## config.mk

```make
export PLATFORM = ihp-sg13g2
export DESIGN_NAME = float_divider_seq
export DESIGN_NICKNAME = d
export VERILOG_FILES = /design/src/rtl/float_divider_seq.sv
export SDC_FILE = /design/constraint.sdc
export NUM_CORES = 1
export LEC_CHECK = 0
export BUFFER_PORTS_ARGS = -buffer_cell sg13g2_buf_1
export CAP_MARGIN = 0
export CORE_ASPECT_RATIO = 1.4
export CORE_MARGIN = 17
export CORE_UTILIZATION = 60
export CTS_BUF_LIST = sg13g2_buf_2
export DETAILED_ROUTE_END_ITERATION = 10
export PLACE_DENSITY_LB_ADDON = 0.08
export SETUP_SLACK_MARGIN = 0.3
export SLEW_MARGIN = 20
export SYNTH_ARGS = -nofsm -noshare
export SYNTH_HDL_FRONTEND = slang
export SYNTH_SLANG_ARGS = --single-unit
```

## constraint.sdc

```tcl
create_clock -name clk -period 2.36 [get_ports clk]
set_input_delay 0.236 -clock clk [delete_from_list [all_inputs] [get_ports clk]]
set_output_delay 0.236 -clock clk [all_outputs]
set_load 0.005 [all_outputs]
```

## src/rtl/float_divider_seq.sv

```systemverilog
// float_divider_seq
// Iterative IEEE-754 single-precision divider computing A / B. One quotient
// bit per clock by unsigned restoring division of the hidden-bit mantissas,
// followed by a single normalisation cycle. The result is truncated.
// Operands with exponent field 0 are zero; exponent 255 is an ordinary value.
//
// Handshake: start is accepted only in IDLE (A and B sampled on that edge).
// busy is high from the cycle after acceptance until done. done is a one-cycle
// pulse with result valid in the same cycle. result holds until the next done.
// busy and done are never high together.
//
// Ports:
//   clk     in   1   rising-edge clock
//   rst_n   in   1   asynchronous active-low reset
//   start   in   1   request, sampled in IDLE only
//   A       in  32   dividend
//   B       in  32   divisor
//   busy    out  1   operation in progress
//   done    out  1   result valid pulse
//   result  out 32   quotient
module float_divider_seq (
  input  logic        clk,
  input  logic        rst_n,
  input  logic        start,
  input  logic [31:0] A,
  input  logic [31:0] B,
  output logic        busy,
  output logic        done,
  output logic [31:0] result
);

  typedef enum logic [1:0] {
    IDLE = 2'd0,
    DIV  = 2'd1,
    NORM = 2'd2
  } state_t;

  // state is the FSM observation point for bound checkers
  state_t      state;
  state_t      state_nxt;

  logic [4:0]  counter;
  logic [24:0] rem;
  logic [24:0] quo;
  logic [23:0] mb;
  logic [7:0]  ea;
  logic [7:0]  eb;
  logic        sign;
  logic        special;
  logic [31:0] special_res;

  logic        a_zero;
  logic        b_zero;
  logic [24:0] mb_ext;
  logic [24:0] diff;
  logic        ge;
  logic signed [9:0] exp_calc;
  logic [22:0] mant;
  logic [31:0] result_nxt;

  assign a_zero = (A[30:23] == 8'd0);
  assign b_zero = (B[30:23] == 8'd0);
  assign mb_ext = {1'b0, mb};
  assign diff   = rem - mb_ext;
  assign ge     = (rem >= mb_ext);

  // State register
  always_ff @(posedge clk or negedge rst_n) begin
    if (!rst_n) state <= IDLE;
    else        state <= state_nxt;
  end

  // Next-state logic
  always_comb begin
    state_nxt = state;
    unique case (state)
      IDLE: if (start) state_nxt = (a_zero || b_zero) ? NORM : DIV;
      DIV:  if (counter == 5'd0) state_nxt = NORM;
      NORM: state_nxt = IDLE;
      default: state_nxt = IDLE;
    endcase
  end

  // Output logic: busy and the normalised result computed from the quotient
  always_comb begin
    busy = (state != IDLE);
    // Quotient lies in (0.5, 2): bit 24 set means >= 1.0
    mant = quo[24] ? quo[23:1] : quo[22:0];
    exp_calc = $signed({2'b00, ea}) - $signed({2'b00, eb})
             + (quo[24] ? 10'sd127 : 10'sd126);
    if (special)
      result_nxt = special_res;
    else if (exp_calc >= 10'sd255)
      result_nxt = {sign, 8'hFF, 23'h0};
    else if (exp_calc <= 10'sd0)
      result_nxt = {sign, 31'h0};
    else
      result_nxt = {sign, exp_calc[7:0], mant};
  end

  // Datapath and registered outputs
  always_ff @(posedge clk or negedge rst_n) begin
    if (!rst_n) begin
      counter     <= 5'd0;
      rem         <= 25'd0;
      quo         <= 25'd0;
      mb          <= 24'd0;
      ea          <= 8'd0;
      eb          <= 8'd0;
      sign        <= 1'b0;
      special     <= 1'b0;
      special_res <= 32'h0;
      done        <= 1'b0;
      result      <= 32'h0;
    end else begin
      done <= (state == NORM);
      if (state == NORM) result <= result_nxt;
      case (state)
        IDLE: begin
          if (start) begin
            rem     <= {2'b01, A[22:0]};
            mb      <= {1'b1, B[22:0]};
            ea      <= A[30:23];
            eb      <= B[30:23];
            sign    <= A[31] ^ B[31];
            quo     <= 25'd0;
            counter <= 5'd24;
            special <= a_zero || b_zero;
            if (a_zero && b_zero)
              special_res <= 32'h7FC00000;
            else if (b_zero)
              special_res <= {A[31] ^ B[31], 8'hFF, 23'h0};
            else
              special_res <= {A[31] ^ B[31], 31'h0};
          end
        end
        DIV: begin
          // Remainder stays below 2*Mb, so the shifted value fits in 25 bits
          rem <= ge ? {diff[23:0], 1'b0} : {rem[23:0], 1'b0};
          quo <= {quo[23:0], ge};
          if (counter != 5'd0) counter <= counter - 5'd1;
        end
        default: ;
      endcase
    end
  end

endmodule

```

==> impl_metrics.json, run 1 <==
{
  "synth_xor_xnor_area_share_pct": 6.20,
  "mostFrequentLayoutCell": "buf_1",
  "io-pin-count": 101,
  "r2r_start": "ea[1]$_DFFE_PN0P_",
  "synth_simple_gate_area_share_pct": 15.5,
  "path_cells": "nand2b_1 > a221oi_1 > o21ai_1 > a221oi_1 > buf_2 > or3_1 > a21oi_2 > o21ai_1 > a21o_1 > nand4_1 > nor2_2 > buf_8 > buf_2 > a22oi_1 > inv_1",
  "clockRootBuffer": "buf_2",
  "critPathCaptureType": "flip-flop",
  "clk_pin_slew_ns": 0.06,
  "min-delay-path-class": "in2reg",
  "synth_seq_cells": 135,
  "core_area_um2": 22900,
  "holdPathEnd": "ea[6]$_DFFE_PN0P_",
  "synthMuxAreaShare_pct": 6.08,
  "area_delta_synth_final_pct": 17.1,
  "diodes": 0,
  "synthCells": 898,
  "hold_depth": 2,
  "avgRoutedWirePerCell_um": 24.8,
  "cts_sinks": 135,
  "nWellTaps": 0,
  "yosys_warnings": 1,
  "numCtsBuffers": 49,
  "worst-path-max-fanout": 7,
  "critPathArrivalTime_ns": 2.43,
  "grt_max_degree": 17,
  "avgSynthCellArea_um2": 15.6,
  "worst-r2r-setup-slack_ns": 0.22,
  "viasPerCell": 6.25,
  "io_buffers": 100,
  "synthesis.nets": 965,
  "dieArea_um2": 35100,
  "globalplace.congestion": 0.513,
  "grt_overflow_total": 0,
  "drt-total-wl_mm": 28.4,
  "setup_viol": 0,
  "route.metal4.wl_mm": 1.91,
  "wl_metal3_mm": 10.3,
  "nets": 1210,
  "maxCapViolCount": 0,
  "synth.area.top_cells": "dfrbpq_1 (47%), o21ai_1 (7.0%), mux2_1 (6.1%), a22oi_1 (4.5%), xnor2_1 (4.4%)",
  "ctsLongestPathBuffers": 3,
  "ys_seq_area_share_pct": 47.1,
  "drv_slew": 0,
  "grt_pass1_vias": 6751,
  "reg2regPathDepth": 15,
  "status": "complete, but fails checks",
  "clkLatencyLatePin_ns": 0.43,
  "fin_area_um2": 16400,
  "synth_comb_area_leader": "compound AO/OA/AOI/OAI gates",
  "r2r_end": "result[10]$_DFFE_PN0P_",
  "max_freq_mhz": 468,
  "rsz0062_at_grt": "yes",
  "tightest_slew_ns": 0.399,
  "critical-path-max-stage-delay_ns": 0.25,
  "synth-compound-area-share_pct": 18.1,
  "violations": "max-fanout violations",
  "hold_start": "A[29]",
  "cellPowerDensity_nw_per_um2": 648,
  "drt-metal2-wl_mm": 16.2,
  "fin_skew_ns": 0.0286,
  "synth-main-ff-cell": "dfrbpq_1",
  "drt-pass1-iter-count": 4,
  "die_w_um": 163,
  "antenna_found_initial": 0,
  "peakVddDrop_mv": 7.12,
  "cp.required_ns": 2.65,
  "tns_ns": 0,
  "via_count": 7170,
  "crit_slowest_cell": "a221oi_1",
  "leakage_nw": 493,
  "drtIter0Drc": 473,
  "drv_fanout": 1,
  "rows": 47,
  "htreeDepth": 5,
  "place_area_um2": 14900,
  "max_slew_margin_pct": 84.1,
  "synth_largest_area_cell": "dfrbpq_1",
  "die_h_um": 215,
  "syn_area_um2": 14000,
  "dp_hpwl_mm": 20.8,
  "antenna_left": 0,
  "layout-drive-gt1-share_pct": 9.41,
  "grt_usage_pct": 10.4,
  "start_util_pct": 61.4,
  "synth_top_area_share_pct": 47.1,
  "worst-setup-path-type": "reg2reg",
  "synthDistinctLibCells": 31,
  "drc_errors": 0,
  "cp-start-kind": "flip-flop",
  "period_needed_ns": 2.14,
  "tritoncts": "done",
  "final_cell_mix": "buf_1 (192), dfrbpq_1 (120), o21ai_1 (108), inv_1 (90), buf_2 (71)",
  "timing.final.crit_share_pct": 90.6,
  "finalHoldViolations": 0,
  "grt_pass1_wl_mm": 42.8
}
-- how the worst max path moves through the flow --
stage                       start                      to  slack, ns
5_1_grt         ea[1]$_DFFE_PN0P_  result[14]$_DFFE_PN0P_       0.11
2_1_floorplan   ea[0]$_DFFE_PN0P_  result[13]$_DFFE_PN0P_       0.49
4_1_cts        mb[19]$_DFFE_PN0P_     rem[21]$_DFFE_PN0P_       0.30
6_report        ea[1]$_DFFE_PN0P_  result[10]$_DFFE_PN0P_       0.22
3_3_place_gp    ea[0]$_DFFE_PN0P_  result[17]$_DFFE_PN0P_       0.19
3_5_place_dp    ea[0]$_DFFE_PN0P_  result[17]$_DFFE_PN0P_       0.06
-- cell type report --
| class | count | area [um2] |
|---|---|---|
| repair buffers | 258 | 2330 |
| multi-input cells | 613 | 6520 |
| fillers | 1075 | 6410 |
| clock buffers | 49 | 445 |
| flip-flops and latches | 135 | 6640 |
| inverters | 86 | 474 |
| clock inverters | 7 | 38.1 |
-- Yosys cell counts, drive strengths merged (17+ instances only) --
master  count
nor2       63
nand2      67
a221oi     19
o21ai     108
nand3      27
a22oi      58
xor2       17
mux2       47
inv        86
dfrbpq    135
nand2b     30
a21o       19
buf        64
xnor2      43
nor2b      25
a21oi      45
-- critical path: cells and delay by family (launching register included) --
family	cells	cell delay [ns]
flip-flops	1	0.20
AND/OR/NAND/NOR	4	0.48
buffers and inverters	4	0.34
AO/OA/AOI/OAI	7	1.00
-- cells by family after synthesis --
family,Yosys count
AND/OR/NAND/NOR,257
AO/OA/AOI/OAI,249
buffers and inverters,150
flip-flops,135
XOR/XNOR,60
multiplexers,47
-- report_power, final --
part / internal [mW] / switching, mW
combinational: 2.20 / 2.66
clock: 0.416 / 0.586
sequential: 4.25 / 0.548
total: 6.87 / 3.80
-- stage by stage --
step                      setup WS, ns  util (%)  hold slack (ns)  instances  power (mW)
after floorplan                  0.486         -            0.261        898        8.20
after global placement           0.195      65.0            0.269       1013        9.07
after detailed placement        0.0577      65.0            0.275       1013        9.22
after CTS                        0.304      69.6          0.00205       1109        10.3
after global routing             0.105      72.0         -0.00715       1148        11.3
final                            0.223      72.0           0.0418       1148        10.7
-- state kept, by name, summed over array words and instances (netlist names) --
name,cells
quo,25
sign,1
state,2
eb,8
ea,8
special,1
result,32
mb,24
rem,25
special_res,3
done,1
counter,5
-- repair_timing --
action                                  4_1_cts  5_1_grt
endpoints found under the setup margin       42       54
pin swaps                                    11       32
setup buffers                                11       26
gates resized for setup                       6       38
hold buffers                                 29       13
endpoints found under the hold margin        29       13
-- routing by layer --
metal	vias to the layer above	part of all wire (%)	track usage [%]
Metal2	3199	57	29.3
Metal5	-	0	0
Metal1	3666	-	-
Metal3	305	36	13.9
Metal4	0	6.7	0.104
No activity file was read; power rests on OpenSTA's default activity.
==> run 2, diff against run 1 <==
--- a/config.mk
+++ b/config.mk
@@ -13,6 +13,7 @@
 export CTS_BUF_LIST = sg13g2_buf_2
 export DETAILED_ROUTE_END_ITERATION = 10
 export PLACE_DENSITY_LB_ADDON = 0.08
+export REMOVE_ABC_BUFFERS = 1
 export SETUP_SLACK_MARGIN = 0.3
 export SLEW_MARGIN = 20
 export SYNTH_ARGS = -nofsm -noshare
==> impl_metrics.json, run 2 (synthesized netlist as in run 1, its figures left out) <==
{
  "status": "complete, but fails checks",
  "violations": "max-fanout violations",
  "peakVddDrop_mv": 20.9,
  "crit_cells": 15,
  "diodes": 0,
  "die_w_um": 163,
  "drv_fanout": 1,
  "layout.cells.non_filler": 1144,
  "nWellTaps": 0,
  "period_needed_ns": 2.16,
  "worst-r2r-setup-slack_ns": 0.20,
  "io_buffers": 100,
  "tritoncts": "done",
  "clk_pin_slew_ns": 0.05,
  "avgRoutedWirePerCell_um": 25.1,
  "die_h_um": 215,
  "clkLatencyLatePin_ns": 0.44,
  "grt_pass1_vias": 6902,
  "globalplace.congestion": 0.492,
  "mostFrequentLayoutCell": "buf_1",
  "timing.final.crit_share_pct": 91.7,
  "drt-pass1-iter-count": 5,
  "max_slew_margin_pct": 81.9,
  "via_count": 7296,
  "path_cells": "nand2b_2 > a221oi_1 > o21ai_1 > a221oi_1 > buf_2 > or3_1 > a21oi_2 > o21ai_1 > a21o_1 > nand4_1 > nor2_2 > buf_8 > buf_2 > a22oi_1 > inv_1",
  "maxCapViolCount": 0,
  "drtIter0Drc": 366,
  "tightest_slew_ns": 0.454,
  "worst-path-max-fanout": 5,
  "grt_pass1_wl_mm": 43.8,
  "final_cell_mix": "buf_1 (186), dfrbpq_1 (117), o21ai_1 (108), inv_1 (89), nand2_1 (67)",
  "worst_hold_slack_ns": 0.0480,
  "dieArea_um2": 35100,
  "finalHoldViolations": 0,
  "grt_usage_pct": 10.6,
  "drc_errors": 0,
  "reg2regPathDepth": 15,
  "core_area_um2": 22900,
  "viasPerCell": 6.38,
  "largest_reg_flops": 32,
  "crit_buf_inv": 4,
  "largest-register": "result",
  "grt_max_degree": 17,
  "antenna_left": 0,
  "start_util_pct": 61.4,
  "grt_overflow_total": 0,
  "clockRootBuffer": "buf_2",
  "critical-path-max-stage-delay_ns": 0.21,
  "leakage_nw": 483,
  "p_total_mw": 10.8,
  "critPathArrivalTime_ns": 2.47,
  "critPathCaptureType": "flip-flop",
  "numCtsBuffers": 49,
  "ctsLongestPathBuffers": 3,
  "antenna_found_initial": 0,
  "setup_viol": 0,
  "fin_skew_ns": 0.0336,
  "dp_slack_ns": 0.0576,
  "layout_setup_ws_ns": 0.196,
  "post-place-cells": 1005,
  "area_delta_synth_final_pct": 17.6,
  "min-delay-path-class": "in2reg",
  "crit_slowest_cell": "a221oi_1",
  "nets": 1206,
  "layout-drive-gt1-share_pct": 9.88,
  "nFillCells": 1110,
  "rows": 47,
  "final_util_pct": 72.2,
  "crit_family": "compound AO/OA/AOI/OAI gates",
  "worst-setup-path-type": "reg2reg",
  "cts_sinks": 135,
  "rsz0062_at_grt": "yes",
  "drt-total-wl_mm": 28.7,
  "cp-start-kind": "flip-flop",
  "htreeDepth": 5,
  "io-pin-count": 101,
  "drv_slew": 0,
  "cp.required_ns": 2.66,
  "reg_top3": "result: 32 flops, quo: 25 flops, rem: 25 flops",
  "hold_depth": 3,
  "max_freq_mhz": 462,
  "dp_hpwl_mm": 20.7,
  "cellPowerDensity_nw_per_um2": 652
}
run 2: worst paths after layout:
kind	to	start
worst min register to register	result[31]$_DFFE_PN0P_	result[31]$_DFFE_PN0P_
worst min-delay path	state[0]$_DFFE_PN0P_	start
worst max register to register	result[0]$_DFFE_PN0P_	ea[1]$_DFFE_PN0P_
worst max-delay path	result[0]$_DFFE_PN0P_	ea[1]$_DFFE_PN0P_
min in group asynchronous	eb[1]$_DFFE_PN0P_	rst_n
max in group asynchronous	mb[0]$_DFFE_PN0P_	rst_n
run 2: worst min-delay path, cell delays in order:
cell and delay [ns]:
buf_1 0.09, nand2_1 0.06, nand2_1 0.05
run 2: stage by stage:
stage | TNS, ns | area (um2)
floorplan | -0.958 | 13500
global placement | 0 | 14800
detailed placement | 0 | 14800
CTS | 0 | 16000
global route | 0 | 16500
finish | 0 | 16500
run 2: cell type report:
cell class	count	area (um2)	area share (%)
clock buffer	49	445	2.69
clock inverter	7	38.1	0.231
inverter	86	479	2.90
multi-input combinational	613	6520	39.5
sequential	135	6650	40.3
timing repair buffer	254	2380	14.4
run 2: power breakdown:
part	switching, mW	internal (mW)
combinational	2.71	2.25
sequential	0.544	4.25
clock	0.580	0.416
total	3.83	6.92
run 2: repair_timing:
item / CTS / global route
hold buffers: 33 / 11
setup buffers: 19 / 20
pin swaps: 12 / 40
cloned: 0 / 0
endpoints found under the setup margin: 44 / 52
resized for setup: 2 / 49
endpoints found under the hold margin: 33 / 11
run 2: metal layers:
layer,vias to the layer above,routed length [um],track usage [%]
Metal5,-,0,0
Metal4,0,1800,0.0780
Metal3,318,10600,14.0
Metal2,3321,16300,30.2
Metal1,3657,-,-
==> run 3, diff against run 2 <==
--- a/config.mk
+++ b/config.mk
@@ -12,7 +12,8 @@
 export CORE_UTILIZATION = 60
 export CTS_BUF_LIST = sg13g2_buf_2
 export DETAILED_ROUTE_END_ITERATION = 10
-export PLACE_DENSITY_LB_ADDON = 0.08
+export PLACE_DENSITY = 0.81
+export RECOVER_POWER = 100
 export REMOVE_ABC_BUFFERS = 1
 export SETUP_SLACK_MARGIN = 0.3
 export SLEW_MARGIN = 20
==> impl_metrics.json, run 3 (synthesized netlist as in run 1, its figures left out) <==
{
  "ctsLongestPathBuffers": 3,
  "crit_start": "ea[1]$_DFFE_PN0P_",
  "antenna_found_initial": 0,
  "critical-path-max-stage-delay_ns": 0.20,
  "dieArea_um2": 35100,
  "place_area_um2": 14800,
  "globalplace.congestion": 0.498,
  "dp_slack_ns": 0.110,
  "io_buffers": 100,
  "layout_setup_ws_ns": 0.248,
  "status": "complete, but fails checks",
  "mostFrequentLayoutCell": "buf_1",
  "diodes": 0,
  "die_h_um": 215,
  "path_cells": "nand2b_2 > a221oi_1 > buf_2 > nor3_1 > a221oi_1 > buf_1 > buf_1 > buf_1 > o21ai_1 > a21oi_2 > nor2_1 > nor2_1 > a21oi_1 > nor2_2 > buf_8 > buf_16 > a22oi_1 > inv_1",
  "layout-drive-gt1-share_pct": 7.33,
  "rsz0062_at_grt": "yes",
  "crit_end": "result[8]$_DFFE_PN0P_",
  "dp_hpwl_mm": 20.2,
  "drt-total-wl_mm": 27.3,
  "nWellTaps": 0,
  "final_util_pct": 71.3,
  "io-pin-count": 101,
  "critPathArrivalTime_ns": 2.39,
  "route.metal4.wl_mm": 1.36,
  "nFillCells": 1104,
  "tritoncts": "done",
  "viasPerCell": 6.18,
  "crit_path_frequent_cell": "buf_1",
  "drt-pass1-iter-count": 5,
  "cp.required_ns": 2.64,
  "htreeDepth": 5,
  "drc_errors": 0,
  "min-delay-path-class": "in2reg",
  "clkLatencyLatePin_ns": 0.42,
  "wl_metal3_mm": 10.7,
  "via_count": 6999,
  "largest_reg_flops": 32,
  "clockRootBuffer": "buf_2",
  "worst-setup-path-type": "reg2reg",
  "max_freq_mhz": 473,
  "rows": 47,
  "max_slew_margin_pct": 82.5,
  "crit_buf_inv": 7,
  "crit_family": "compound AO/OA/AOI/OAI gates",
  "reg_top3": "result: 32 flops, quo: 25 flops, rem: 25 flops",
  "worst-r2r-setup-slack_ns": 0.25,
  "leakage_nw": 498,
  "r2r_start": "ea[1]$_DFFE_PN0P_",
  "reg2regPathDepth": 18,
  "fin_skew_ns": 0.0260,
  "cellPowerDensity_nw_per_um2": 646,
  "finalHoldViolations": 0,
  "tightest_slew_ns": 0.438,
  "core_area_um2": 22900,
  "grt_pass1_wl_mm": 42.5,
  "nets": 1194,
  "final_cell_mix": "buf_1 (194), dfrbpq_1 (125), o21ai_1 (108), inv_1 (92), nand2_1 (66)",
  "critPathCaptureType": "flip-flop",
  "area_delta_synth_final_pct": 16.1,
  "peakVddDrop_mv": 10.3,
  "period_needed_ns": 2.11,
  "crit_slowest_cell": "a221oi_1",
  "avgRoutedWirePerCell_um": 24.1,
  "fin_area_um2": 16300,
  "drtIter0Drc": 412,
  "worst-path-max-fanout": 8,
  "r2r_end": "result[8]$_DFFE_PN0P_",
  "die_w_um": 163,
  "tns_ns": 0,
  "crit_cells": 18,
  "clk_pin_slew_ns": 0.05,
  "grt_usage_pct": 10.3,
  "grt_overflow_total": 0,
  "violations": "max-fanout violations",
  "grt_max_degree": 17,
  "numCtsBuffers": 49,
  "maxCapViolCount": 0,
  "cts_sinks": 135,
  "antenna_left": 0,
  "drv_slew": 0,
  "drv_fanout": 1,
  "largest-register": "result",
  "drt-metal2-wl_mm": 15.3,
  "cp-start-kind": "flip-flop",
  "timing.final.crit_share_pct": 89.5,
  "grt_pass1_vias": 6688,
  "start_util_pct": 61.4,
  "setup_viol": 0,
  "p_total_mw": 10.5
}
[run 3: worst reg2reg max path, stage by stage (launching register included)]
cell and delay [ns]:
dfrbpq_1 0.19, nand2b_2 0.13, a221oi_1 0.20, buf_2 0.13
nor3_1 0.04, a221oi_1 0.09, buf_1 0.13, buf_1 0.09
buf_1 0.07, o21ai_1 0.07, a21oi_2 0.09, nor2_1 0.05
nor2_1 0.16, a21oi_1 0.18, nor2_2 0.09, buf_8 0.11
buf_16 0.08, a22oi_1 0.05, inv_1 0.04
[run 3: worst min-delay path by stage]
| stage | cells after the start | slack, ns | start | to |
|---|---|---|---|---|
| floorplan | 2 | 0.26 | special_res[31]$_DFFE_PN0P_ | special_res[31]$_DFFE_PN0P_ |
| global placement | 2 | 0.27 | result[30]$_DFFE_PN0P_ | result[30]$_DFFE_PN0P_ |
| detailed placement | 2 | 0.28 | result[29]$_DFFE_PN0P_ | result[29]$_DFFE_PN0P_ |
| CTS | 3 | 0.0005 | B[27] | eb[4]$_DFFE_PN0P_ |
| global route | 3 | 0.001 | B[27] | eb[4]$_DFFE_PN0P_ |
| finish | 3 | 0.02 | B[27] | eb[4]$_DFFE_PN0P_ |
[run 3: per-layer routing]
| layer | part of all wire, % | track usage (%) |
|---|---|---|
| Metal4 | 5.0 | 0.234 |
| Metal3 | 39 | 14.3 |
| Metal2 | 56 | 28.4 |
| Metal5 | 0 | 0 |
[run 3: metrics by stage]
stage	instances	hold slack, ns
2_1_floorplan	834	0.261
3_3_place_gp	1005	0.271
3_5_place_dp	1005	0.277
4_1_cts	1098	0.000468
5_1_grt	1132	0.000968
6_report	1132	0.0195
[run 3: timing repair]
item,in CTS,in global routing
hold endpoints to repair,28,12
setup buffers,9,22
resized for setup,0,38
endpoints found under the setup margin,32,55
hold buffers,28,12
pin swaps,6,38
[run 3: power breakdown]
part	internal, mW	total, mW	switching [mW]
logic	2.14	4.75	2.61
clock network	0.416	0.996	0.580
registers	4.24	4.78	0.543
[run 3: cell type report]
class	instances	area (um2)	share of cell area, %
clock buffers	49	445	2.73
multi-input cells	613	6500	39.9
flip-flops and latches	135	6630	40.7
repair buffers	242	2210	13.6
inverters	86	470	2.88
clock inverters	7	38.1	0.234
